This run uses the IHP SG13G2 PDK with a modified .lib file. The gates' delay, capacitance and power values were changed, so the results differ from those of the original IHP SG13G2. The other PDK files (.lef, .gds, wire RC) are unchanged.

$ cat config.mk
export PLATFORM = ihp-sg13g2
export DESIGN_NAME = gpio_controller_intr_status_flat
export DESIGN_NICKNAME = d
export VERILOG_FILES = /design/src/rtl/gpio_controller_intr_status_pkg.sv /design/src/rtl/gpio_controller_intr_status_if.sv /design/src/rtl/gpio_controller_intr_coalesce.sv /design/src/rtl/gpio_controller_intr_status.sv /design/src/flat_wrapper.sv
export SDC_FILE = /design/constraint.sdc
export NUM_CORES = 1
export LEC_CHECK = 0
export BUFFER_PORTS_ARGS = -buffer_cell sg13g2_buf_2
export CORE_MARGIN = 30
export CORE_UTILIZATION = 52
export CTS_CLUSTER_DIAMETER = 200
export CTS_CLUSTER_SIZE = 7
export DETAILED_ROUTE_END_ITERATION = 8
export LIB_FILES = /design/modified/sg13g2_stdcell_typ_1p20V_25C.lib
export PLACE_DENSITY = 0.81
export SLEW_MARGIN = 20
export SYNTH_ARGS = -nofsm -noshare
export SYNTH_HDL_FRONTEND = slang
export SYNTH_HIERARCHICAL = 1
export SYNTH_SLANG_ARGS = --single-unit
$ cat constraint.sdc
create_clock -name clk -period 1.55 [get_ports clk]
set_input_delay 0.31 -clock clk [delete_from_list [all_inputs] [get_ports clk]]
set_output_delay 0.31 -clock clk [all_outputs]
set_load 0.02 [all_outputs]
$ cat src/rtl/gpio_controller_intr_status_pkg.sv
// ---------------------------------------------------------------------------
// gpio_controller_pkg
//   Shared types and defaults for the GPIO interrupt status / coalescing slice.
//   intr_state_e : state of the interrupt coalescing FSM (also the debug view)
//   GPIO_*       : default widths used by the interface and the modules
// ---------------------------------------------------------------------------
package gpio_controller_pkg;

  typedef enum logic [1:0] {
    INTR_IDLE    = 2'd0,
    INTR_HOLDOFF = 2'd1,
    INTR_ASSERT  = 2'd2
  } intr_state_e;

  localparam int GPIO_NUM_BANKS  = 8;
  localparam int GPIO_COALESCE_W = 16;
  localparam int GPIO_COUNT_W    = 16;

endpackage

$ cat src/rtl/gpio_controller_intr_status_if.sv
// ---------------------------------------------------------------------------
// gpio_controller_intr_status_if
//   Software-facing register bus of the interrupt status block.
//   master : software side (drives W1C strobe, masks, holdoff, count clear;
//            reads back status and interrupt count)
//   slave  : the controller
//
// Handshake: status_wr_en is a one-cycle strobe with no ready; the controller
// accepts every strobe in the cycle it is presented, qualified by
// status_wr_sel/status_wr_data in that same cycle. Masks, coalesce_cycles and
// intr_count_clr are plain level inputs sampled every cycle.
// ---------------------------------------------------------------------------
interface gpio_controller_intr_status_if
  import gpio_controller_pkg::*;
#(
  parameter int NUM_BANKS  = GPIO_NUM_BANKS,
  parameter int COALESCE_W = GPIO_COALESCE_W,
  parameter int COUNT_W    = GPIO_COUNT_W
) ();

  logic                  status_wr_en;
  logic                  status_wr_sel;
  logic [NUM_BANKS-1:0]  status_wr_data;
  logic [NUM_BANKS-1:0]  posedge_intr_mask;
  logic [NUM_BANKS-1:0]  negedge_intr_mask;
  logic [COALESCE_W-1:0] coalesce_cycles;
  logic                  intr_count_clr;
  logic [NUM_BANKS-1:0]  posedge_intr_status;
  logic [NUM_BANKS-1:0]  negedge_intr_status;
  logic [COUNT_W-1:0]    intr_count;

  modport master (
    output status_wr_en, status_wr_sel, status_wr_data,
    output posedge_intr_mask, negedge_intr_mask,
    output coalesce_cycles, intr_count_clr,
    input  posedge_intr_status, negedge_intr_status, intr_count
  );

  modport slave (
    input  status_wr_en, status_wr_sel, status_wr_data,
    input  posedge_intr_mask, negedge_intr_mask,
    input  coalesce_cycles, intr_count_clr,
    output posedge_intr_status, negedge_intr_status, intr_count
  );

endinterface

$ cat src/rtl/gpio_controller_intr_coalesce.sv
// ---------------------------------------------------------------------------
// gpio_controller_intr_coalesce
//   Interrupt coalescing FSM, holdoff counter and saturating assertion count.
//   clk, rst_n      : clock, asynchronous active-low reset
//   pending         : at least one unmasked sticky status bit is set
//   coalesce_cycles : holdoff length, sampled only when entering HOLDOFF
//   intr_count_clr  : synchronous clear of intr_count (wins over increment)
//   intr_out        : registered level interrupt, high exactly in ASSERT
//   intr_count      : saturating count of entries into ASSERT
//   state           : FSM state, for debug visibility
// ---------------------------------------------------------------------------
module gpio_controller_intr_coalesce
  import gpio_controller_pkg::*;
#(
  parameter int COALESCE_W = GPIO_COALESCE_W,
  parameter int COUNT_W    = GPIO_COUNT_W
) (
  input  logic                  clk,
  input  logic                  rst_n,
  input  logic                  pending,
  input  logic [COALESCE_W-1:0] coalesce_cycles,
  input  logic                  intr_count_clr,
  output logic                  intr_out,
  output logic [COUNT_W-1:0]    intr_count,
  output intr_state_e           state
);

  intr_state_e           state_q;
  logic [COALESCE_W-1:0] holdoff_q;
  logic [COUNT_W-1:0]    intr_count_q;
  logic                  intr_out_q;
  logic                  enter_assert;

  // Mirrors the two FSM arcs into ASSERT; used only to step the counter.
  assign enter_assert = pending &&
                        (((state_q == INTR_IDLE)    && (coalesce_cycles == '0)) ||
                         ((state_q == INTR_HOLDOFF) && (holdoff_q == COALESCE_W'(1))));

  always_ff @(posedge clk or negedge rst_n) begin
    if (!rst_n) begin
      state_q    <= INTR_IDLE;
      holdoff_q  <= '0;
      intr_out_q <= 1'b0;
    end else begin
      case (state_q)
        INTR_IDLE: begin
          if (pending) begin
            if (coalesce_cycles == '0) begin
              state_q    <= INTR_ASSERT;
              intr_out_q <= 1'b1;
            end else begin
              state_q   <= INTR_HOLDOFF;
              holdoff_q <= coalesce_cycles;
            end
          end
        end
        INTR_HOLDOFF: begin
          if (!pending) begin
            state_q   <= INTR_IDLE;
            holdoff_q <= '0;
          end else if (holdoff_q == COALESCE_W'(1)) begin
            state_q    <= INTR_ASSERT;
            holdoff_q  <= '0;
            intr_out_q <= 1'b1;
          end else begin
            holdoff_q <= holdoff_q - COALESCE_W'(1);
          end
        end
        INTR_ASSERT: begin
          if (!pending) begin
            state_q    <= INTR_IDLE;
            intr_out_q <= 1'b0;
          end
        end
        default: begin
          state_q    <= INTR_IDLE;
          holdoff_q  <= '0;
          intr_out_q <= 1'b0;
        end
      endcase
    end
  end

  always_ff @(posedge clk or negedge rst_n) begin
    if (!rst_n) begin
      intr_count_q <= '0;
    end else if (intr_count_clr) begin
      intr_count_q <= '0;
    end else if (enter_assert && (intr_count_q != '1)) begin
      intr_count_q <= intr_count_q + COUNT_W'(1);
    end
  end

  assign intr_out   = intr_out_q;
  assign intr_count = intr_count_q;
  assign state      = state_q;

endmodule

$ cat src/rtl/gpio_controller_intr_status.sv
// ---------------------------------------------------------------------------
// gpio_controller_intr_status
//   Sticky posedge/negedge interrupt status with write-1-to-clear, per-bank
//   masking and a coalesced level interrupt.
//   clk, rst_n               : clock, asynchronous active-low reset
//   posedge_intr_status_set  : 1-cycle set pulses per bank
//   negedge_intr_status_set  : 1-cycle set pulses per bank
//   sw                       : software register bus (W1C, masks, holdoff,
//                              count clear; status and count readback)
//   intr_out                 : registered level interrupt
//   intr_state               : coalescing FSM state, for debug visibility
// ---------------------------------------------------------------------------
module gpio_controller_intr_status
  import gpio_controller_pkg::*;
#(
  parameter int NUM_BANKS  = GPIO_NUM_BANKS,
  parameter int COALESCE_W = GPIO_COALESCE_W,
  parameter int COUNT_W    = GPIO_COUNT_W
) (
  input  logic                  clk,
  input  logic                  rst_n,
  input  logic [NUM_BANKS-1:0]  posedge_intr_status_set,
  input  logic [NUM_BANKS-1:0]  negedge_intr_status_set,
  gpio_controller_intr_status_if.slave sw,
  output logic                  intr_out,
  output intr_state_e           intr_state
);

  logic [NUM_BANKS-1:0] pos_status_q;
  logic [NUM_BANKS-1:0] neg_status_q;
  logic [NUM_BANKS-1:0] pos_clr;
  logic [NUM_BANKS-1:0] neg_clr;
  logic                 pending;

  assign pos_clr = {NUM_BANKS{sw.status_wr_en & ~sw.status_wr_sel}} & sw.status_wr_data;
  assign neg_clr = {NUM_BANKS{sw.status_wr_en &  sw.status_wr_sel}} & sw.status_wr_data;

  // Set is OR-ed in after the clear so a same-cycle set survives a W1C.
  always_ff @(posedge clk or negedge rst_n) begin
    if (!rst_n) begin
      pos_status_q <= '0;
      neg_status_q <= '0;
    end else begin
      pos_status_q <= (pos_status_q & ~pos_clr) | posedge_intr_status_set;
      neg_status_q <= (neg_status_q & ~neg_clr) | negedge_intr_status_set;
    end
  end

  // Masks act combinationally, so unmasking a set bit behaves like a new set.
  assign pending = (|(pos_status_q & ~sw.posedge_intr_mask)) |
                   (|(neg_status_q & ~sw.negedge_intr_mask));

  gpio_controller_intr_coalesce #(
    .COALESCE_W (COALESCE_W),
    .COUNT_W    (COUNT_W)
  ) u_coalesce (
    .clk             (clk),
    .rst_n           (rst_n),
    .pending         (pending),
    .coalesce_cycles (sw.coalesce_cycles),
    .intr_count_clr  (sw.intr_count_clr),
    .intr_out        (intr_out),
    .intr_count      (sw.intr_count),
    .state           (intr_state)
  );

  assign sw.posedge_intr_status = pos_status_q;
  assign sw.negedge_intr_status = neg_status_q;

endmodule

$ cat src/flat_wrapper.sv
// flat-port wrapper written by rule: the top's interface ports become plain ports
module gpio_controller_intr_status_flat import gpio_controller_pkg::*;
#(
  parameter int NUM_BANKS  = GPIO_NUM_BANKS,
  parameter int COALESCE_W = GPIO_COALESCE_W,
  parameter int COUNT_W    = GPIO_COUNT_W
)
  (clk, rst_n, posedge_intr_status_set, negedge_intr_status_set, intr_out, intr_state, sw_status_wr_en, sw_status_wr_sel, sw_status_wr_data, sw_posedge_intr_mask, sw_negedge_intr_mask, sw_coalesce_cycles, sw_intr_count_clr, sw_posedge_intr_status, sw_negedge_intr_status, sw_intr_count);
  gpio_controller_intr_status_if #(.NUM_BANKS(NUM_BANKS), .COALESCE_W(COALESCE_W), .COUNT_W(COUNT_W)) sw_i ();
  input  logic clk;
  input  logic rst_n;
  input  logic [NUM_BANKS-1:0] posedge_intr_status_set;
  input  logic [NUM_BANKS-1:0] negedge_intr_status_set;
  output logic intr_out;
  output intr_state_e intr_state;
  input wire logic [$bits(sw_i.status_wr_en)-1:0] sw_status_wr_en;
  input wire logic [$bits(sw_i.status_wr_sel)-1:0] sw_status_wr_sel;
  input wire logic [$bits(sw_i.status_wr_data)-1:0] sw_status_wr_data;
  input wire logic [$bits(sw_i.posedge_intr_mask)-1:0] sw_posedge_intr_mask;
  input wire logic [$bits(sw_i.negedge_intr_mask)-1:0] sw_negedge_intr_mask;
  input wire logic [$bits(sw_i.coalesce_cycles)-1:0] sw_coalesce_cycles;
  input wire logic [$bits(sw_i.intr_count_clr)-1:0] sw_intr_count_clr;
  output wire logic [$bits(sw_i.posedge_intr_status)-1:0] sw_posedge_intr_status;
  output wire logic [$bits(sw_i.negedge_intr_status)-1:0] sw_negedge_intr_status;
  output wire logic [$bits(sw_i.intr_count)-1:0] sw_intr_count;
  assign sw_i.status_wr_en = sw_status_wr_en;
  assign sw_i.status_wr_sel = sw_status_wr_sel;
  assign sw_i.status_wr_data = sw_status_wr_data;
  assign sw_i.posedge_intr_mask = sw_posedge_intr_mask;
  assign sw_i.negedge_intr_mask = sw_negedge_intr_mask;
  assign sw_i.coalesce_cycles = sw_coalesce_cycles;
  assign sw_i.intr_count_clr = sw_intr_count_clr;
  assign sw_posedge_intr_status = sw_i.posedge_intr_status;
  assign sw_negedge_intr_status = sw_i.negedge_intr_status;
  assign sw_intr_count = sw_i.intr_count;
  gpio_controller_intr_status #(.NUM_BANKS(NUM_BANKS), .COALESCE_W(COALESCE_W), .COUNT_W(COUNT_W)) u_core (.clk(clk), .rst_n(rst_n), .posedge_intr_status_set(posedge_intr_status_set), .negedge_intr_status_set(negedge_intr_status_set), .sw(sw_i), .intr_out(intr_out), .intr_state(intr_state));
endmodule
$ cat ihp-sg13g2_excerpts/config.mk
# Excerpt of ihp-sg13g2/config.mk
# A value set with ?= is a default, which the design's own settings replace.
export DONT_USE_CELLS += \
sg13g2_lgcp_1 \
sg13g2_sighold \
sg13g2_slgcp_1 \
sg13g2_dfrbp_2
export MIN_ROUTING_LAYER    ?= Metal2
export MAX_ROUTING_LAYER    ?= Metal5
$ cat ihp-sg13g2_excerpts/tech.lef
# Excerpt of ihp-sg13g2/lef/sg13g2_tech.lef
LAYER Metal1
  TYPE ROUTING ;
  DIRECTION HORIZONTAL ;
  PITCH 0.42 ;
  WIDTH 0.16 ;
END Metal1
LAYER Metal2
  TYPE ROUTING ;
  DIRECTION VERTICAL ;
  PITCH 0.48 ;
  WIDTH 0.20 ;
END Metal2
LAYER Metal3
  TYPE ROUTING ;
  DIRECTION HORIZONTAL ;
  PITCH 0.42 ;
  WIDTH 0.20 ;
END Metal3
LAYER Metal4
  TYPE ROUTING ;
  DIRECTION VERTICAL ;
  PITCH 0.48 ;
  WIDTH 0.20 ;
END Metal4
LAYER Metal5
  TYPE ROUTING ;
  DIRECTION HORIZONTAL ;
  PITCH 0.42 ;
  WIDTH 0.20 ;
END Metal5
# Excerpt of ihp-sg13g2/lef/sg13g2_stdcell.lef
SITE CoreSite
  CLASS CORE ;
  SIZE 0.48 BY 3.78 ;
END CoreSite
$ cat ihp-sg13g2_excerpts/setRC.tcl
# Excerpt of ihp-sg13g2/setRC.tcl
# kohm/um and pF/um, for estimates until the routed wires are extracted.
set_layer_rc -layer Metal2 -resistance 2.53519E-03 -capacitance 1.69121E-04
set_layer_rc -layer Metal3 -resistance 1.54329E-03 -capacitance 1.82832E-04
set_layer_rc -layer Metal4 -resistance 6.31424E-04 -capacitance 1.66454E-04
set_layer_rc -layer Metal5 -resistance 6.84051E-04 -capacitance 8.57431E-05
set_wire_rc -signal -resistance 2.07259E-03 -capacitance 1.73072E-04
set_wire_rc -clock -resistance 2.48603E-03 -capacitance 1.44812E-04
$ cat ihp-sg13g2_excerpts/modified/cells.lib
/* modified .lib (not the original values) */
/* An excerpt, not the whole library; the values are the modified ones that the flow read. It holds,
   for a selection of cell families, the type with the most total area after synthesis (run 1). Some
   cells of the worst setup path after layout (run 1) are included. Some of that path's arcs have
   their delay table, with only the index points near the path's slews and loads. Of an arc's
   conditions, only those that set its delay on the path are kept. The other tables are samples, cut
   to their first index points. Everything else is left out. */
/* /design/modified/sg13g2_stdcell_typ_1p20V_25C.lib (modified) */
library (sg13g2_stdcell_typ_1p20V_25C) {
  delay_model : table_lookup;
  capacitive_load_unit (1,pf);
  leakage_power_unit : "1pW";
  time_unit : "1ns";
  voltage_unit : "1V";
  nom_voltage : 1.2;
  power_lut_template (POWER_7x7ds1) {
    variable_1 : input_transition_time;
    variable_2 : total_output_net_capacitance;
  }
  lu_table_template (TIMING_DELAY_7x7ds1) {
    variable_1 : input_net_transition;
    variable_2 : total_output_net_capacitance;
  }
  power_lut_template (passive_POWER_7x1ds1) {
    variable_1 : input_transition_time;
  }
  cell (sg13g2_a21o_2) {
    area : 14.5152;
    pin (X) {
      direction : "output";
      function : "((A1*A2)+B1)";
      timing () {
        related_pin : "A1";
        timing_sense : positive_unate;
        timing_type : combinational;
        when : "!B1";
        cell_fall (TIMING_DELAY_7x7ds1) {
          index_1 ("0.0186, 0.0966, 0.174");
          index_2 ("0.001, 0.0468, 0.078");
          values ( \
            "0.127785, 0.211648, 0.252437", \
            "0.161564, 0.245872, 0.287003", \
            "0.186682, 0.272643, 0.313908" \
          );
        }
      }
    }
    pin (A1) {
      direction : "input";
      capacitance : 0.00231898;
      rise_capacitance : 0.00229171;
      fall_capacitance : 0.00234626;
    }
    pin (A2) {
      direction : "input";
      capacitance : 0.0023139;
      rise_capacitance : 0.00233556;
      fall_capacitance : 0.00229225;
    }
    pin (B1) {
      direction : "input";
      capacitance : 0.00219882;
      rise_capacitance : 0.00223622;
      fall_capacitance : 0.00216143;
    }
  }
  cell (sg13g2_a21oi_1) {
    area : 9.072;
    cell_leakage_power : 204.914;
    pin (Y) {
      direction : "output";
      function : "!((A1*A2)+B1)";
      internal_power () {
        related_pin : "B1";
        rise_power (POWER_7x7ds1) {
          index_1 ("0.0186, 0.0966, 0.174");
          index_2 ("0.001, 0.0234, 0.039");
          values ( \
            "0.00158744, 0.00190417, 0.00187495", \
            "0.00154536, 0.00172801, 0.00176201", \
            "0.00165437, 0.00167382, 0.00171594" \
          );
        }
      }
    }
    pin (A1) {
      direction : "input";
      capacitance : 0.00241114;
      rise_capacitance : 0.00238874;
      fall_capacitance : 0.00243354;
    }
    pin (A2) {
      direction : "input";
      capacitance : 0.00243959;
      rise_capacitance : 0.00247666;
      fall_capacitance : 0.00240253;
    }
    pin (B1) {
      direction : "input";
      capacitance : 0.00230263;
      rise_capacitance : 0.00235904;
      fall_capacitance : 0.00224623;
    }
  }
  cell (sg13g2_and2_1) {
    area : 9.072;
    cell_leakage_power : 126.601;
    pin (X) {
      direction : "output";
      function : "(A*B)";
      timing () {
        related_pin : "A";
        timing_sense : positive_unate;
        timing_type : combinational;
        cell_rise (TIMING_DELAY_7x7ds1) {
          index_1 ("0.0186, 0.0966");
          index_2 ("0.001, 0.0234, 0.039");
          values ( \
            "0.0722643, 0.147239, 0.194876", \
            "0.107351, 0.183387, 0.23094" \
          );
        }
      }
    }
    pin (A) {
      direction : "input";
      capacitance : 0.00239001;
      rise_capacitance : 0.00239171;
      fall_capacitance : 0.0023883;
    }
    pin (B) {
      direction : "input";
      capacitance : 0.00238395;
      rise_capacitance : 0.00243413;
      fall_capacitance : 0.00233378;
    }
  }
  cell (sg13g2_buf_1) {
    area : 7.2576;
    cell_leakage_power : 135.69;
    pin (X) {
      direction : "output";
      function : "A";
    }
    pin (A) {
      direction : "input";
      capacitance : 0.00201442;
      rise_capacitance : 0.00204053;
      fall_capacitance : 0.0019883;
    }
  }
  cell (sg13g2_buf_2) {
    area : 9.072;
    pin (X) {
      direction : "output";
      function : "A";
      timing () {
        related_pin : "A";
        timing_sense : positive_unate;
        timing_type : combinational;
        cell_fall (TIMING_DELAY_7x7ds1) {
          index_1 ("0.0186, 0.0966");
          index_2 ("0.001, 0.0468, 0.078");
          values ( \
            "0.0579953, 0.11644, 0.149821", \
            "0.0924623, 0.152142, 0.185603" \
          );
        }
      }
    }
    pin (A) {
      direction : "input";
      capacitance : 0.00233114;
      rise_capacitance : 0.00237007;
      fall_capacitance : 0.00229221;
    }
  }
  cell (sg13g2_dfrbpq_1) {
    area : 48.9888;
    cell_leakage_power : 597.304;
    pin (Q) {
      direction : "output";
      function : "IQ";
      timing () {
        related_pin : "CLK";
        timing_sense : non_unate;
        timing_type : rising_edge;
        cell_rise (TIMING_DELAY_7x7ds1) {
          index_1 ("0.0186, 0.0966");
          index_2 ("0.001, 0.0234");
          values ( \
            "0.109418, 0.155089", \
            "0.135718, 0.181791" \
          );
        }
      }
    }
    pin (CLK) {
      direction : "input";
      capacitance : 0.00202187;
      rise_capacitance : 0.00216763;
      fall_capacitance : 0.00185181;
      internal_power () {
        rise_power (passive_POWER_7x1ds1) {
          index_1 ("0.0186, 0.0966");
          values ( \
            "0.0142504, 0.013752" \
          );
        }
      }
    }
    pin (D) {
      direction : "input";
      capacitance : 0.00103632;
      rise_capacitance : 0.00102896;
      fall_capacitance : 0.0010437;
    }
    pin (RESET_B) {
      direction : "input";
      capacitance : 0.00371326;
      rise_capacitance : 0.00372051;
      fall_capacitance : 0.00370722;
    }
    ff (IQ,IQN) {
      clear : "RESET_B'";
      clocked_on : "CLK";
      next_state : "D";
    }
  }
  cell (sg13g2_inv_1) {
    area : 5.4432;
    cell_leakage_power : 77.4939;
    pin (Y) {
      direction : "output";
      function : "!(A)";
      timing () {
        related_pin : "A";
        timing_sense : negative_unate;
        timing_type : combinational;
        cell_rise (TIMING_DELAY_7x7ds1) {
          index_1 ("0.0186, 0.0966, 0.174");
          index_2 ("0.001, 0.0234, 0.039");
          values ( \
            "0.0230325, 0.0950845, 0.143513", \
            "0.0446134, 0.142664, 0.193023", \
            "0.0553944, 0.180354, 0.236585" \
          );
        }
      }
    }
    pin (A) {
      direction : "input";
      capacitance : 0.00203589;
      rise_capacitance : 0.00207263;
      fall_capacitance : 0.00199915;
    }
  }
  cell (sg13g2_mux2_1) {
    area : 18.144;
    cell_leakage_power : 251.266;
    pin (X) {
      direction : "output";
      function : "(!S*A0)+(S*A1)";
      timing () {
        related_pin : "A0";
        timing_sense : positive_unate;
        timing_type : combinational;
        cell_rise (TIMING_DELAY_7x7ds1) {
          index_1 ("0.0186, 0.0966, 0.174");
          index_2 ("0.001, 0.0234");
          values ( \
            "0.0762072, 0.144328", \
            "0.110464, 0.178905", \
            "0.133775, 0.203078" \
          );
        }
      }
    }
    pin (A0) {
      direction : "input";
      capacitance : 0.00266933;
      rise_capacitance : 0.00271009;
      fall_capacitance : 0.00262856;
    }
    pin (A1) {
      direction : "input";
      capacitance : 0.00276923;
      rise_capacitance : 0.00280982;
      fall_capacitance : 0.00272863;
    }
    pin (S) {
      direction : "input";
      capacitance : 0.0048483;
      rise_capacitance : 0.00489273;
      fall_capacitance : 0.00480387;
    }
  }
  cell (sg13g2_nand2_1) {
    area : 7.2576;
    cell_leakage_power : 95.8698;
    pin (Y) {
      direction : "output";
      function : "!(A*B)";
    }
    pin (A) {
      direction : "input";
      capacitance : 0.00222217;
      rise_capacitance : 0.00225428;
      fall_capacitance : 0.00219005;
    }
    pin (B) {
      direction : "input";
      capacitance : 0.00229315;
      rise_capacitance : 0.00238394;
      fall_capacitance : 0.00220235;
    }
  }
  cell (sg13g2_nand4_1) {
    area : 10.8864;
    pin (Y) {
      direction : "output";
      function : "!(A*B*C*D)";
      timing () {
        related_pin : "D";
        timing_sense : negative_unate;
        timing_type : combinational;
        cell_fall (TIMING_DELAY_7x7ds1) {
          index_1 ("0.0966, 0.174");
          index_2 ("0.001, 0.0234");
          values ( \
            "0.0968267, 0.258087", \
            "0.112585, 0.278958" \
          );
        }
      }
    }
    pin (A) {
      direction : "input";
      capacitance : 0.00221069;
      rise_capacitance : 0.0022349;
      fall_capacitance : 0.00218648;
    }
    pin (B) {
      direction : "input";
      capacitance : 0.00231796;
      rise_capacitance : 0.00239237;
      fall_capacitance : 0.00224354;
    }
    pin (C) {
      direction : "input";
      capacitance : 0.00233238;
      rise_capacitance : 0.00241658;
      fall_capacitance : 0.00224818;
    }
    pin (D) {
      direction : "input";
      capacitance : 0.00230949;
      rise_capacitance : 0.00240338;
      fall_capacitance : 0.00221561;
    }
  }
  cell (sg13g2_nor2b_1) {
    area : 9.072;
    cell_leakage_power : 134.166;
    pin (Y) {
      direction : "output";
      function : "!(A+!B_N)";
    }
    pin (A) {
      direction : "input";
      capacitance : 0.00195873;
      rise_capacitance : 0.00200824;
      fall_capacitance : 0.00190922;
    }
    pin (B_N) {
      direction : "input";
      capacitance : 0.00151817;
      rise_capacitance : 0.00153841;
      fall_capacitance : 0.00149795;
    }
  }
  cell (sg13g2_nor4_1) {
    area : 10.8864;
    pin (Y) {
      direction : "output";
      function : "!(A+B+C+D)";
      timing () {
        related_pin : "A";
        timing_sense : negative_unate;
        timing_type : combinational;
        cell_rise (TIMING_DELAY_7x7ds1) {
          index_1 ("0.0186, 0.0966");
          index_2 ("0.001, 0.0234");
          values ( \
            "0.0799503, 0.263995", \
            "0.0974011, 0.281984" \
          );
        }
      }
    }
    pin (A) {
      direction : "input";
      capacitance : 0.00200112;
      rise_capacitance : 0.00197811;
      fall_capacitance : 0.00202413;
    }
    pin (B) {
      direction : "input";
      capacitance : 0.00201201;
      rise_capacitance : 0.00200589;
      fall_capacitance : 0.00201812;
    }
    pin (C) {
      direction : "input";
      capacitance : 0.00199146;
      rise_capacitance : 0.00200073;
      fall_capacitance : 0.00198218;
    }
    pin (D) {
      direction : "input";
      capacitance : 0.00189784;
      rise_capacitance : 0.00195939;
      fall_capacitance : 0.00183629;
    }
  }
  cell (sg13g2_o21ai_1) {
    area : 9.072;
    cell_leakage_power : 183.628;
    pin (Y) {
      direction : "output";
      function : "!((A1+A2)*B1)";
      timing () {
        related_pin : "A1";
        timing_sense : negative_unate;
        timing_type : combinational;
        cell_rise (TIMING_DELAY_7x7ds1) {
          index_1 ("0.0186, 0.0966, 0.174");
          index_2 ("0.001, 0.0234, 0.039");
          values ( \
            "0.0634994, 0.212446, 0.314435", \
            "0.0905809, 0.24323, 0.345488", \
            "0.10819, 0.269577, 0.372209" \
          );
        }
      }
      internal_power () {
        related_pin : "B1";
        rise_power (POWER_7x7ds1) {
          index_1 ("0.0186, 0.0966, 0.174");
          index_2 ("0.001, 0.0234, 0.039");
          values ( \
            "0.00146722, 0.00191215, 0.00190555", \
            "0.00133435, 0.00170767, 0.00174143", \
            "0.00146281, 0.00158234, 0.00170048" \
          );
        }
      }
    }
    pin (A1) {
      direction : "input";
      capacitance : 0.00320297;
      rise_capacitance : 0.00329097;
      fall_capacitance : 0.00311497;
    }
    pin (A2) {
      direction : "input";
      capacitance : 0.00317357;
      rise_capacitance : 0.00335116;
      fall_capacitance : 0.00299598;
    }
    pin (B1) {
      direction : "input";
      capacitance : 0.00304915;
      rise_capacitance : 0.00313464;
      fall_capacitance : 0.00296366;
    }
  }
  cell (sg13g2_or3_1) {
    area : 12.7008;
    cell_leakage_power : 121.923;
    pin (X) {
      direction : "output";
      function : "(A+B+C)";
      timing () {
        related_pin : "B";
        timing_sense : positive_unate;
        timing_type : combinational;
        cell_fall (TIMING_DELAY_7x7ds1) {
          index_1 ("0.0186, 0.0966, 0.174, 0.3294");
          index_2 ("0.001, 0.0234");
          values ( \
            "0.165258, 0.261991", \
            "0.201591, 0.29867", \
            "0.228548, 0.327668", \
            "0.269798, 0.37321" \
          );
        }
      }
    }
    pin (A) {
      direction : "input";
      capacitance : 0.00243858;
      rise_capacitance : 0.00244852;
      fall_capacitance : 0.00242864;
    }
    pin (B) {
      direction : "input";
      capacitance : 0.00237597;
      rise_capacitance : 0.00241052;
      fall_capacitance : 0.00234143;
    }
    pin (C) {
      direction : "input";
      capacitance : 0.0022589;
      rise_capacitance : 0.00234943;
      fall_capacitance : 0.00216837;
    }
  }
  cell (sg13g2_xnor2_1) {
    area : 14.5152;
    cell_leakage_power : 262.935;
    pin (Y) {
      direction : "output";
      function : "!(A^B)";
      timing () {
        related_pin : "A";
        timing_sense : non_unate;
        timing_type : combinational;
        cell_rise (TIMING_DELAY_7x7ds1) {
          index_1 ("0.0186, 0.0966, 0.174");
          index_2 ("0.001, 0.0234, 0.039");
          values ( \
            "0.0380773, 0.13049, 0.193443", \
            "0.0573565, 0.153008, 0.216215", \
            "0.069333, 0.172457, 0.23621" \
          );
        }
      }
    }
    pin (A) {
      direction : "input";
      capacitance : 0.00365416;
      rise_capacitance : 0.00367574;
      fall_capacitance : 0.00363259;
    }
    pin (B) {
      direction : "input";
      capacitance : 0.0033074;
      rise_capacitance : 0.00332125;
      fall_capacitance : 0.00329356;
    }
  }
}
# results with the modified .lib
# == Word level (Yosys, flattened, before mapping) ==
# Index checks and enable logic that the tools add are counted.
# word_totals
ff_bits,51
output_inout_bits,35
wordCells,68
# classes
addsub,2
eq_ne,11
muxes,19
n_bitwise,17
n_reduce_logical,13
# op_table
op,n
$mux 16,6
$and 8x8->8,6
$pmux 16 s3,1
$not 8->8,4
$add 16x1->16 const B,1
$eq 16x1->1 const B,1
$logic_not 16->1,1
$ne 16x16->1 const B,1
$or 8x8->8,2
$reduce_or 8->1,2
$sub 16x1->16 const B,1
$mux 2,5
$ne 2x2->1 const B,4
$pmux 2 s3,1
$reduce_and 3->1,2
$mux 1,5
$reduce_and 5->1,1
$logic_and 1x1->1,4
$ne 2x1->1 const B,2
$ne 3x2->1 const B,1
$pmux 1 s3,1
$and 1x1->1,2
$eq 2x1->1 const B,1
$eq 2x2->1 const B,1
other kinds (5),6

# == Depth between registers and ports, before layout ==
# Gate-level depths: netlist (run 1).
# logic_depth
word_depth,8
mapped_depth,10
ltp_nobuf,9

# == By module ==
# Netlist (run 1), hierarchy kept.
# modules_own_cells
mod,n_inst,cells_per_inst,area_per_inst_um2,seq_area_each_um2
gpio_controller_intr_coalesce,1,241,3672.0,1714.6
gpio_controller_intr_status,1,72,1377.1,783.8

# == Least setup slack after synthesis (run 1) ==
# OpenSTA, ideal clock, no wires.
# synth_path
path_type,input -> register
start,input port sw_negedge_intr_mask[2]
end,register u_core.u_coalesce.intr_count_q[4] (netlist: u_core/u_coalesce/intr_count[4])
setup_ps,87
arrival_ps,1357
required_ps,1463
slack_ps,106
cell_stages,10
cell_sequence,nor2b_1 -> nor4_1 -> nand4_1 -> nor2b_1 -> nand2_2 -> or4_1 -> a21o_2 -> buf_8 -> or3_1 -> a21oi_2
# synth_via
elab_chain_len,7
# synth_rtl
element,line_no,rtl
"start, declared",flat_wrapper.sv:20,input wire logic [$bits(sw_i.negedge_intr_mask)-1:0] sw_negedge_intr_mask;
$not 8->8,gpio_controller_intr_status.sv:51,(|(neg_status_q & ~sw.negedge_intr_mask));
$and 8x8->8,gpio_controller_intr_status.sv:51,
$reduce_or 8->1,gpio_controller_intr_status.sv:51,
$or 1x1->1,gpio_controller_intr_status.sv:50,assign pending = (|(pos_status_q & ~sw.posedge_intr_mask)) |
net u_core.pending,gpio_controller_intr_status.sv:33,logic pending;
$logic_and 1x1->1,gpio_controller_intr_coalesce.sv:35,assign enter_assert = pending &&
$logic_and 1x1->1,gpio_controller_intr_coalesce.sv:89,end else if (enter_assert && (intr_count_q != '1)) begin
$reduce_bool 2->1 (no source line),n/a,
"end signal, assigned",gpio_controller_intr_coalesce.sv:90,intr_count_q <= intr_count_q + COUNT_W'(1);
"end, declared",gpio_controller_intr_coalesce.sv:30,logic [COUNT_W-1:0] intr_count_q;
# The timed path passes the listed nets, and every way through them passes these cells.
# A chain may end at the register's enable or synchronous reset.

# == Worst setup path after layout (run 1) ==
# layout_path
start,input port sw_coalesce_cycles[3]
end,register u_core.u_coalesce.intr_count_q[2] (netlist: u_core/u_coalesce/intr_count[2])
# layout_via
elab_chain_len,6
# layout_rtl
element,line_no,rtl
"start, declared",flat_wrapper.sv:21,input wire logic [$bits(sw_i.coalesce_cycles)-1:0] sw_coalesce_cycles;
$logic_not 16->1,gpio_controller_intr_coalesce.sv:36,(((state_q == INTR_IDLE) && (coalesce_cycles == '0)) ||
$logic_and 1x1->1,gpio_controller_intr_coalesce.sv:36,
$logic_or 1x1->1,gpio_controller_intr_coalesce.sv:36,
$logic_and 1x1->1,gpio_controller_intr_coalesce.sv:35,
$logic_and 1x1->1,gpio_controller_intr_coalesce.sv:89,
$reduce_bool 2->1 (no source line),n/a,
# No other way between the ends.

# == Cells and area after synthesis (run 1), for the excerpt's cell types ==
# synth_cells_by_type
lib_cell,n,area_um2
dfrbpq_1,51,2498.4
o21ai_1,36,326.6
a21oi_1,27,244.9
nor2b_1,24,217.7
nand2_1,19,137.9
nor4_1,12,130.6
nand4_1,10,108.9
buf_1,9,65.3
and2_1,7,63.5
or3_1,5,63.5
mux2_1,3,54.4
inv_1,8,43.5
xnor2_1,3,43.5
a21o_2,1,14.5
types not in the excerpt (17),98,1035.6
total,313,5049.1

# == Slew, load and delay along the final worst setup path (run 1) ==
# Extracted parasitics: loads include the wires, and delays are computed at the effective capacitance, not at the whole load.
# layout_launch
path_type,input -> register
port_arrival_ns,0.3100
# layout_arcs
lib_cell,arc,edges,input_wire_delay_ns,input_transition_ns,output_load_pF,arc_delay_ns,out_arrival_ns
buf_2,A -> X,fall -> fall,0.0001,0.0002,0.0055,0.0555,0.3656
nor4_1,A -> Y,fall -> rise,0.0000,0.0202,0.0081,0.1387,0.5043
nand4_1,D -> Y,rise -> fall,0.0001,0.1302,0.0098,0.1676,0.6721
or3_1,B -> X,fall -> fall,0.0001,0.1306,0.0078,0.2432,0.9154
a21o_2,A1 -> X,fall -> fall,0.0001,0.0617,0.0108,0.1644,1.0799
buf_4,A -> X,fall -> fall,0.0001,0.0453,0.0205,0.0843,1.1643
buf_1,A -> X,fall -> fall,0.0003,0.0288,0.0069,0.0680,1.2326
or3_1,C -> X,fall -> fall,0.0000,0.0292,0.0052,0.1686,1.4013
a21oi_2,A2 -> Y,fall -> rise,0.0000,0.0514,0.0016,0.0708,1.4722
# layout_path_end
arrival_ns,1.4722
required_ns,1.6727
slack_ns,0.2005

# results with the modified .lib
==> summary.txt, run 1 <==
Run status
  • Status: finished clean

STA
  • Setup Skew: 7.315 ps
  • Final Hold Fails: 0
  • Worst-margin pin slew: 250.6 ps
  • Fmax: 741.0 MHz
  • Slew Limit Fails: 0
  • Fin crit share: 87.06%
  • Final hold slack: 218.3 ps
  • Slew headroom: 90.00%
  • RSZ-0062 raised after global routing: false
  • Setup violators final: 0
  • Max-fanout violation count: 0
  • Minimum clock period: 1349 ps

Yosys
  • Register area share after synthesis: 49.48%
  • Prevailing post-synth register cell: dfrbpq_1
  • Simple-gate area share of the yosys netlist: 26.05%
  • Syn_nets: 374
  • Post-synthesis xor/xnor area fraction: 0.8624%
  • Mapped Area: 5049 sq um
  • Synth warn: 5
  • Multiplexer area fraction after synthesis: 1.078%
  • Largest family of logic cells by synthesized area: simple AND/OR/NAND/NOR gates
  • Post-synthesis compound-gate area fraction: 19.43%
  • Yosys cell types: 31
  • Number of synthesized register bits: 51
  • Post-synthesis cell count: 313
  • Mean post-synth cell area: 16.13 sq um

Die
  • Starting Density: 52.47%
  • # IOs: 96
  • Chip Width: 158.5 microns
  • Die Area: 25130 sq um
  • Tap Count: 0
  • Core area: 9624 sq um
  • Chip Height: 158.5 microns
  • Row cnt: 26

Layout
  • Most frequent cells in the layout: buf_2 (97), dfrbpq_1 (51), buf_1 (39), o21ai_1 (36), nor2_1 (29)
  • Most common cell after layout, fill and taps aside: buf_2
  • Layout cell share with drive strength beyond 1: 27.97%
  • NumNets Final: 512
  • Design area: 6287 sq um
  • Layout Cells excl Fill: 454
  • Final Util: 65.33%
  • Antenna diodes: 0
  • Syn-to-layout area delta: 24.51%
  • Fillers: 486

Worst setup path
  • WP data arrival: 1470 ps
  • Worst Path Required: 1670 ps
  • Crit Path Class: in -> reg
  • Worst Setup Start Kind: primary input
  • Critical-path maximum fanout: 6
  • Critical Path Sink Type: flop

Clock tree
  • CTS Buffer Depth: 2
  • Htree depth: 3
  • Setup bufs post-CTS: 0
  • Post-CTS Resized: 0
  • Clk pin slew, worst setup/hold paths: 40 ps
  • Clk root buf: buf_4
  • Worst skew pair latency: 220 ps
  • CTS tree: built
  • CTS sink cnt: 51
  • CTS hold repair buffers: 0
  • TritonCTS buffer count: 9

Routing
  • Via count: 2773
  • Detailed-routing wirelength on Metal2: 6564 microns
  • Final wirelength: 12330 microns
  • WL Metal4: 431 microns
  • First-pass DRT Iterations: 4
  • Drt wl/cell: 27.16 microns
  • Post-route ant nets: 0
  • Initial DRC Count: 182
  • # DRC: 0
  • Routed length on Metal3: 5334 microns
  • Vias per std cell: 6.108

GRT
  • Global-route wire length before repair: 18760 microns
  • Vias in the first global route: 2790
  • Initial antenna violation count: 0
  • Global route overflow: 0
  • Pin count of the biggest net entering global routing: 9
  • All-layer global routing usage: 6.581%

Place
  • Placed cell areas: 6129 sq um
  • Final GP Congestion: 0.5641
  • Placed cell count: 440
  • # port buffers: 95
  • DP HPWL: 10350 microns

Power and ir drop
  • Overall Power: 0.003483 W
  • Worst IR Drop VDD: 4.517 mV
  • Cell Pwr Density: 554.1 nW/um^2
  • Leak: 263.5 nW

Min path
  • Type of the tightest min-delay check: reg -> reg

Flow run
  • Max-Cap Viols: 0
## stage by stage
step | setup WS, ps | setup TNS (ps)
finish | 200.5 | 0
global route | 115.3 | 0
CTS | 192.7 | 0
detailed placement | -27.19 | -43.28
global placement | -19.78 | -19.78
floorplan | 105.5 | 0
## synthesized netlist by cell type (all sizes together) (6+ instances only)
cell type | instances | area [sq um]
nor2b | 25 | 230.4
o21ai | 36 | 326.6
a21oi | 30 | 288.5
and2 | 7 | 63.50
a21o | 19 | 243.1
or3 | 8 | 107.0
nand4 | 10 | 108.9
nor4 | 13 | 152.4
nand2 | 29 | 246.8
a22oi | 10 | 108.5
buf | 11 | 112.5
nand3 | 6 | 54.43
inv | 8 | 43.55
nor2 | 29 | 210.5
dfrbpq | 51 | 2498
nor3 | 7 | 63.50
## worst paths after layout
path	slack (ps)	depth (start not counted)	end	start
worst max-delay path	200	9	u_core/u_coalesce/intr_count[2]	sw_coalesce_cycles[3]
worst min-delay path	220	2	u_core/u_coalesce/holdoff_q[12]	u_core/u_coalesce/holdoff_q[12]
worst max register to register	230	11	u_core/u_coalesce/intr_count[2]	u_core/sw.negedge_intr_status[4]
worst min register to register	220	2	u_core/u_coalesce/holdoff_q[12]	u_core/u_coalesce/holdoff_q[12]
max in group asynchronous	890	3	u_core/sw.posedge_intr_status[7]	rst_n
min in group asynchronous	270	1	u_core/u_coalesce/intr_count[14]	rst_n
## kinds of logic (layout without fill, tap and decap cells)
| logic type | after synthesis | in the layout |
|---|---|---|
| simple gates | 141 | 141 |
| compound gates | 96 | 96 |
| flops | 51 | 51 |
| buf+inv | 19 | 160 |
| xor+xnor | 3 | 3 |
| mux | 3 | 3 |
## critical path, cell delays in order
cell	delay, ps
buf_2	60
nor4_1	140
nand4_1	170
or3_1	240
a21o_2	160
buf_4	80
buf_1	70
or3_1	170
a21oi_2	70
## metal layers
metal / GRT usage, % / vias up / share of wire [%]
Metal5: 0 / - / 0
Metal4: 0 / 0 / 3.5
Metal3: 10.03 / 66 / 43
Metal2: 17.10 / 1263 / 53
Metal1: - / 1444 / -
## flip-flops by register name, indices dropped and copies added, names as in the netlist
register	count
u_core/u_coalesce/holdoff_q	16
u_core/u_coalesce/intr_count	16
u_core/sw.negedge_intr_status	8
u_core/sw.posedge_intr_status	8
u_core/u_coalesce/state	2
u_core/u_coalesce/intr_out	1
## power breakdown
part | switching, W | internal (W)
clock | 0.000242 | 0.000257
combinational | 0.000197 | 0.000165
sequential | 0.0000860 | 0.00254
## final cells by class
| class | instances | area [sq um] | share of cell area [%] |
|---|---|---|---|
| Sequential cell | 51 | 2498 | 39.74 |
| Clock buffer | 9 | 130.6 | 2.078 |
| Clock inverter | 5 | 27.22 | 0.4329 |
| Timing Repair Buffer | 138 | 1192 | 18.96 |
| Multi-Input combinational cell | 243 | 2395 | 38.10 |
| Inverter | 8 | 43.55 | 0.6926 |
No activity file was read; power rests on OpenSTA's default activity.
==> run 2, diff against run 1 <==
--- a/config.mk
+++ b/config.mk
@@ -7,12 +7,12 @@
 export LEC_CHECK = 0
 export BUFFER_PORTS_ARGS = -buffer_cell sg13g2_buf_2
 export CORE_MARGIN = 30
-export CORE_UTILIZATION = 52
+export CORE_UTILIZATION = 47
 export CTS_CLUSTER_DIAMETER = 200
 export CTS_CLUSTER_SIZE = 7
 export DETAILED_ROUTE_END_ITERATION = 8
 export LIB_FILES = /design/modified/sg13g2_stdcell_typ_1p20V_25C.lib
-export PLACE_DENSITY = 0.81
+export PLACE_DENSITY = 0.78
 export SLEW_MARGIN = 20
 export SYNTH_ARGS = -nofsm -noshare
 export SYNTH_HDL_FRONTEND = slang
==> constraint.sdc (replaced) <==
create_clock -name clk -period 1.08 [get_ports clk]
set_input_delay 0.216 -clock clk [delete_from_list [all_inputs] [get_ports clk]]
set_output_delay 0.216 -clock clk [all_outputs]
set_load 0.02 [all_outputs]
# results with the modified .lib
==> summary.txt, run 2 (same netlist as run 1, synthesis figures left out) <==
Die
  • Row cnt: 27 (was 26)
  • Chip Height: 163.7 microns (was 158.5 microns)
  • Chip Width: 163.7 microns (was 158.5 microns)
  • Die Area: 26780 sq um (was 25130 sq um)
  • # IOs: 96 (unchanged)
  • Starting Density: 47.94% (was 52.47%)
  • Tap Count: 0 (unchanged)
  • Core area: 10530 sq um (was 9624 sq um)

Layout
  • Syn-to-layout area delta: 42.69% (was 24.51%)
  • Fillers: 514 (was 486)
  • Most common cell after layout, fill and taps aside: buf_1 (was buf_2)
  • Storage element area: 2500 sq um (was 2498 sq um)
  • Final Util: 68.41% (was 65.33%)
  • Most frequent cells in the layout: buf_1 (115), buf_2 (104), dfrbpq_1 (50), o21ai_1 (36), nor2_1 (29) (was buf_2 (97), dfrbpq_1 (51), buf_1 (39), o21ai_1 (36), nor2_1 (29))
  • NumNets Final: 602 (was 512)
  • Multi-input gate area: 2522 sq um (was 2395 sq um)
  • Antenna diodes: 0 (unchanged)
  • Design area: 7205 sq um (was 6287 sq um)
  • Layout cell share with drive strength beyond 1: 30.88% (was 27.97%)

Flow run
  • Max-Cap Viols: 0 (unchanged)

GRT
  • Initial antenna violation count: 0 (unchanged)
  • Global route overflow: 0 (unchanged)
  • Pin count of the biggest net entering global routing: 9 (unchanged)
  • Vias in the first global route: 3089 (was 2790)
  • Global-route wire length before repair: 20370 microns (was 18760 microns)
  • All-layer global routing usage: 6.846% (was 6.581%)

Place
  • Final GP Congestion: 0.5945 (was 0.5641)
  • DP HPWL: 11090 microns (was 10350 microns)
  • # port buffers: 95 (unchanged)
  • Dpl ws: -435.6 ps (was -27.19 ps)
  • Placed cell areas: 6653 sq um (was 6129 sq um)

Worst setup path
  • Critical-path maximum fanout: 7 (was 6)
  • Slowest Stage Delay on Critical Path: 270 ps (was 240 ps)
  • Critical Path Sink Type: flop (unchanged)
  • Largest delay contributor family on the critical path: simple AND/OR/NAND/NOR gates (unchanged)
  • Most frequent cell on the critical path: nor2b_2 (was or3_1)
  • Worst Path Required: 1200 ps (was 1670 ps)
  • Worst Setup Start Kind: flop (was primary input)
  • Buf/Inv on CP: 1 (was 3)
  • Critical path's slowest cell: or4_1 (was or3_1)
  • Worst path cell trace: nor2b_2, nor4_2, nand4_1, nor2b_2, nand2_2, or4_1, a21o_2, buf_8, or3_1, a21oi_2 (was buf_2, nor4_1, nand4_1, or3_1, a21o_2, buf_4, buf_1, or3_1, a21oi_2)
  • WP data arrival: 1470 ps (about the same)
  • Crit Path Class: reg -> reg (was in -> reg)

Min path
  • Type of the tightest min-delay check: in -> reg (was reg -> reg)

STA
  • Max-fanout violation count: 0 (unchanged)
  • Setup violators final: 20 (was 0)
  • Final hold slack: 134.1 ps (was 218.3 ps)
  • RSZ-0062 raised after global routing: true (was false)
  • Slew Limit Fails: 0 (unchanged)
  • Setup Skew: 6.632 ps (was 7.315 ps)
  • Slew headroom: 90.33% (was 90.00%)
  • TNS Setup: -2751 ps (was 0 ps)
  • Worst-margin pin slew: 242.4 ps (was 250.6 ps)
  • Minimum clock period: 1346 ps
  • Fmax: 742.8 MHz
  • Final Hold Fails: 0 (unchanged)
  • Fin crit share: 124.7%
  • Final setup margin: -266.3 ps (was 200.5 ps)

Clock tree
  • CTS Buffer Depth: 2 (unchanged)
  • Worst skew pair latency: 220 ps (about the same)
  • CTS sink cnt: 51 (unchanged)
  • Clk root buf: buf_4 (unchanged)
  • TritonCTS buffer count: 9 (unchanged)
  • CTS tree: built (unchanged)
  • Clk pin slew, worst setup/hold paths: 40 ps (about the same)
  • Htree depth: 3 (unchanged)

Power and ir drop
  • Worst IR Drop VDD: 9.787 mV (was 4.517 mV)
  • Cell Pwr Density: 720.3 nW/um^2 (was 554.1 nW/um^2)
  • Leak: 280.8 nW (was 263.5 nW)

Routing
  • Final wirelength: 13670 microns (was 12330 microns)
  • Via count: 3155 (was 2773)
  • Routed length on Metal3: 6368 microns (was 5334 microns)
  • Vias per std cell: 5.800 (was 6.108)
  • Initial DRC Count: 234 (was 182)
  • WL Metal4: 488 microns (was 431 microns)
  • Detailed-routing wirelength on Metal2: 6810 microns (was 6564 microns)
  • First-pass DRT Iterations: 4 (unchanged)
  • Drt wl/cell: 25.12 microns (was 27.16 microns)
  • # DRC: 0 (unchanged)
  • Post-route ant nets: 0 (unchanged)

Run status
  • Failing checks: negative setup slack
  • Status: finished with violations (was finished clean)
-- run 2: cell count changes in the layout (fill, tap and decap cells not counted), moves of 7 or more --
cell / previous run / this run
buf_2: 97 / 104
buf_8: 0 / 8
buf_1: 39 / 115
nor2b_2: 1 / 17
nor2b_1: 24 / 8
-- run 2: per-layer routing --
layer   part of all wire [%]  global-route usage, %
Metal5                     0                      0
Metal4                   3.6                      0
Metal3                    47                  11.33
Metal2                    50                  16.61
-- run 2: through the flow --
| stage | cells | power (W) |
|---|---|---|
| after floorplan | 313 | 0.004035 |
| after global placement | 511 | 0.004420 |
| after detailed placement | 511 | 0.004461 |
| after CTS | 532 | 0.005181 |
| after global routing | 544 | 0.005373 |
| final | 544 | 0.005190 |
-- run 2: path summary, 6_finish.rpt --
| check | startpoint | to | slack (ps) | cells after the start |
|---|---|---|---|---|
| max | u_core/sw.negedge_intr_status[0] | u_core/u_coalesce/intr_count[4] | -270 | 10 |
| min | sw_intr_count_clr | u_core/u_coalesce/intr_count[7] | 130 | 2 |
| max reg2reg | u_core/sw.negedge_intr_status[0] | u_core/u_coalesce/intr_count[4] | -270 | 10 |
| min reg2reg | u_core/u_coalesce/intr_out | u_core/u_coalesce/intr_out | 230 | 2 |
| max in group asynchronous | rst_n | u_core/u_coalesce/holdoff_q[12] | 590 | 3 |
| min in group asynchronous | rst_n | u_core/u_coalesce/intr_count[3] | 150 | 1 |
-- run 2: what timing repair did --
action                                  in CTS  in global routing
hold buffers                                 0                  0
gates resized for setup                     32                 14
setup buffers                                8                 13
endpoints found under the setup margin      32                 32
pin swaps                                   12                 13
-- run 2: cell type report --
| class | count | share of cell area (%) |
|---|---|---|
| clock buffers | 9 | 1.813 |
| clock inverters | 5 | 0.3777 |
| inverters | 8 | 0.6044 |
| multi-input cells | 243 | 35.00 |
| flip-flops and latches | 51 | 34.70 |
| repair buffers | 228 | 27.50 |
-- run 2: power by group --
part           internal [W]  switching, W
registers           0.00364     0.0000655
logic              0.000365      0.000395
clock network      0.000369      0.000356
total               0.00437      0.000817
==> run 3, diff against run 2 <==
--- a/config.mk
+++ b/config.mk
@@ -7,12 +7,13 @@
 export LEC_CHECK = 0
 export BUFFER_PORTS_ARGS = -buffer_cell sg13g2_buf_2
 export CORE_MARGIN = 30
-export CORE_UTILIZATION = 47
+export CORE_UTILIZATION = 52
 export CTS_CLUSTER_DIAMETER = 200
 export CTS_CLUSTER_SIZE = 7
 export DETAILED_ROUTE_END_ITERATION = 8
 export LIB_FILES = /design/modified/sg13g2_stdcell_typ_1p20V_25C.lib
-export PLACE_DENSITY = 0.78
+export PLACE_DENSITY = 0.91
+export REMOVE_ABC_BUFFERS = 1
 export SLEW_MARGIN = 20
 export SYNTH_ARGS = -nofsm -noshare
 export SYNTH_HDL_FRONTEND = slang
==> constraint.sdc (replaced) <==
create_clock -name clk -period 1.45 [get_ports clk]
set_input_delay 0.29 -clock clk [delete_from_list [all_inputs] [get_ports clk]]
set_output_delay 0.29 -clock clk [all_outputs]
set_load 0.02 [all_outputs]
# results with the modified .lib
==> summary.txt, run 3 (same netlist as run 1, synthesis figures left out) <==
Layout
  • Antenna diodes: 0 (unchanged)
  • Design area: 6367 sq um (was 7205 sq um)
  • Layout Cells excl Fill: 463 (was 544)
  • Syn-to-layout area delta: 26.09% (was 42.69%)
  • NumNets Final: 521 (was 602)
  • Layout cell share with drive strength beyond 1: 27.43% (was 30.88%)
  • Most common cell after layout, fill and taps aside: buf_2 (was buf_1)
  • Fillers: 485 (was 514)
  • Final Util: 66.16% (was 68.41%)
  • Most frequent cells in the layout: buf_2 (96), dfrbpq_1 (51), buf_1 (48), o21ai_1 (36), nor2_1 (29) (was buf_1 (115), buf_2 (104), dfrbpq_1 (50), o21ai_1 (36), nor2_1 (29))

Run status
  • Status: finished clean (was finished with violations)

Worst setup path
  • Critical-path maximum fanout: 8 (was 7)
  • Worst Path Required: 1570 ps (was 1200 ps)
  • WP data arrival: 1490 ps (was 1470 ps)
  • Slowest Stage Delay on Critical Path: 250 ps (was 270 ps)
  • Worst Setup Start Kind: primary input (was flop)
  • Critical Path Sink Type: flop (unchanged)
  • Critical path's slowest cell: or3_1 (was or4_1)
  • Crit Path Class: in -> reg (was reg -> reg)
  • Worst path cell trace: buf_2, nor4_1, nand4_1, or3_1, a21o_2, buf_4, or3_2, a21oi_1 (was nor2b_2, nor4_2, nand4_1, nor2b_2, nand2_2, or4_1, a21o_2, buf_8, or3_1, a21oi_2)

Clock tree
  • CTS sink cnt: 51 (unchanged)
  • Clk pin slew, worst setup/hold paths: 40 ps (about the same)
  • CTS Buffer Depth: 2 (unchanged)
  • Worst skew pair latency: 210 ps (was 220 ps)
  • Post-CTS Resized: 0 (was 32)
  • CTS hold repair buffers: 0 (unchanged)
  • TritonCTS buffer count: 9 (unchanged)
  • Setup bufs post-CTS: 0 (was 8)
  • CTS tree: built (unchanged)
  • Htree depth: 3 (unchanged)
  • Clk root buf: buf_4 (unchanged)

STA
  • Worst-margin pin slew: 258.5 ps (was 242.4 ps)
  • Minimum clock period: 1377 ps
  • RSZ-0062 raised after global routing: false (was true)
  • Fin crit share: 94.99%
  • Final Hold Fails: 0 (unchanged)
  • Slew headroom: 89.69% (was 90.33%)
  • Setup violators final: 0 (was 20)
  • Final hold slack: 215.5 ps (was 134.1 ps)
  • Fmax: 726.1 MHz
  • Setup Skew: 5.877 ps (was 6.632 ps)
  • Slew Limit Fails: 0 (unchanged)
  • Max-fanout violation count: 0 (unchanged)

Routing
  • Vias per std cell: 6.242 (was 5.800)
  • Routed length on Metal3: 5521 microns (was 6368 microns)
  • Post-route ant nets: 0 (unchanged)
  • Detailed-routing wirelength on Metal2: 6322 microns (was 6810 microns)
  • Final wirelength: 12500 microns (was 13670 microns)
  • Initial DRC Count: 220 (was 234)
  • Drt wl/cell: 26.99 microns (was 25.12 microns)
  • WL Metal4: 653 microns (was 488 microns)
  • # DRC: 0 (unchanged)
  • Via count: 2890 (was 3155)
  • First-pass DRT Iterations: 5 (was 4)

Die
  • Core area: 9624 sq um (was 10530 sq um)
  • Tap Count: 0 (unchanged)
  • Row cnt: 26 (was 27)
  • Chip Height: 158.5 microns (was 163.7 microns)
  • Chip Width: 158.5 microns (was 163.7 microns)
  • # IOs: 96 (unchanged)
  • Starting Density: 52.47% (was 47.94%)
  • Die Area: 25130 sq um (was 26780 sq um)

GRT
  • Global-route wire length before repair: 18990 microns (was 20370 microns)
  • All-layer global routing usage: 6.616% (was 6.846%)
  • Global route overflow: 0 (unchanged)
  • Vias in the first global route: 2859 (was 3089)
  • Pin count of the biggest net entering global routing: 9 (unchanged)
  • Initial antenna violation count: 0 (unchanged)

Place
  • # port buffers: 95 (unchanged)
  • Final GP Congestion: 0.5806 (was 0.5945)
  • Placed cell count: 449 (was 511)
  • Placed cell areas: 6209 sq um (was 6653 sq um)
  • DP HPWL: 10500 microns (was 11090 microns)

Flow run
  • Max-Cap Viols: 0 (unchanged)

Power and ir drop
  • Worst IR Drop VDD: 4.849 mV (was 9.787 mV)
  • Cell Pwr Density: 584.7 nW/um^2 (was 720.3 nW/um^2)
  • Leak: 262.0 nW (was 280.8 nW)
  • Overall Power: 0.003722 W (was 0.005190 W)

Min path
  • Type of the tightest min-delay check: in -> reg (unchanged)
==> run 3: cell types whose count changed in the layout (fill, tap and decap cells not counted), sizes merged <==
cell,change
buf,-81
==> run 3: layer usage <==
| layer | GRT usage (%) | part of all wire [%] | vias up |
|---|---|---|---|
| Metal5 | 0 | 0 | - |
| Metal4 | 0.07022 | 5.2 | 0 |
| Metal3 | 10.24 | 44 | 137 |
| Metal2 | 16.91 | 51 | 1289 |
| Metal1 | - | - | 1464 |
==> run 3: worst max-delay path, delay by kind of cell <==
kind                   cells  cell delay (ps)
AND/OR/NAND/NOR            4              790
AO/OA/AOI/OAI              2              270
buffers and inverters      2              150
==> run 3: per-stage QoR <==
stage	setup slack [ps]	setup TNS [ps]
3_3_place_gp	-53.72	-145.5
3_5_place_dp	-112.2	-438.8
5_1_grt	3.613	0
2_1_floorplan	-323.3	-3403
4_1_cts	110.2	0
6_report	72.71	0
==> run 3: layout make-up <==
| type | count | area [sq um] | share of cell area, % |
|---|---|---|---|
| clock inverter | 5 | 27.22 | 0.4275 |
| multi-input combinational | 243 | 2395 | 37.62 |
| clock buffer | 9 | 130.6 | 2.052 |
| sequential | 51 | 2498 | 39.24 |
| inverter | 8 | 43.55 | 0.6840 |
| timing repair buffer | 147 | 1272 | 19.98 |
==> run 3: path summary, 6_finish.rpt <==
kind	start	to	slack, ps	cells after the start
hold reg to reg	u_core/u_coalesce/holdoff_q[9]	u_core/u_coalesce/holdoff_q[9]	220	2
setup reg to reg	u_core/sw.negedge_intr_status[2]	u_core/u_coalesce/intr_count[1]	140	10
setup / recovery	sw_coalesce_cycles[3]	u_core/u_coalesce/intr_count[1]	70	8
min in group asynchronous	rst_n	u_core/u_coalesce/holdoff_q[4]	370	2
max in group asynchronous	rst_n	u_core/u_coalesce/intr_count[1]	820	3
hold / removal	sw_intr_count_clr	u_core/u_coalesce/intr_count[13]	220	2
==> run 3: where the power goes <==
group | switching [W] | internal (W) | total (W)
logic | 0.000216 | 0.000181 | 0.000397
registers | 0.0000939 | 0.00271 | 0.00281
clock network | 0.000245 | 0.000274 | 0.000519
total | 0.000554 | 0.00317 | 0.00372
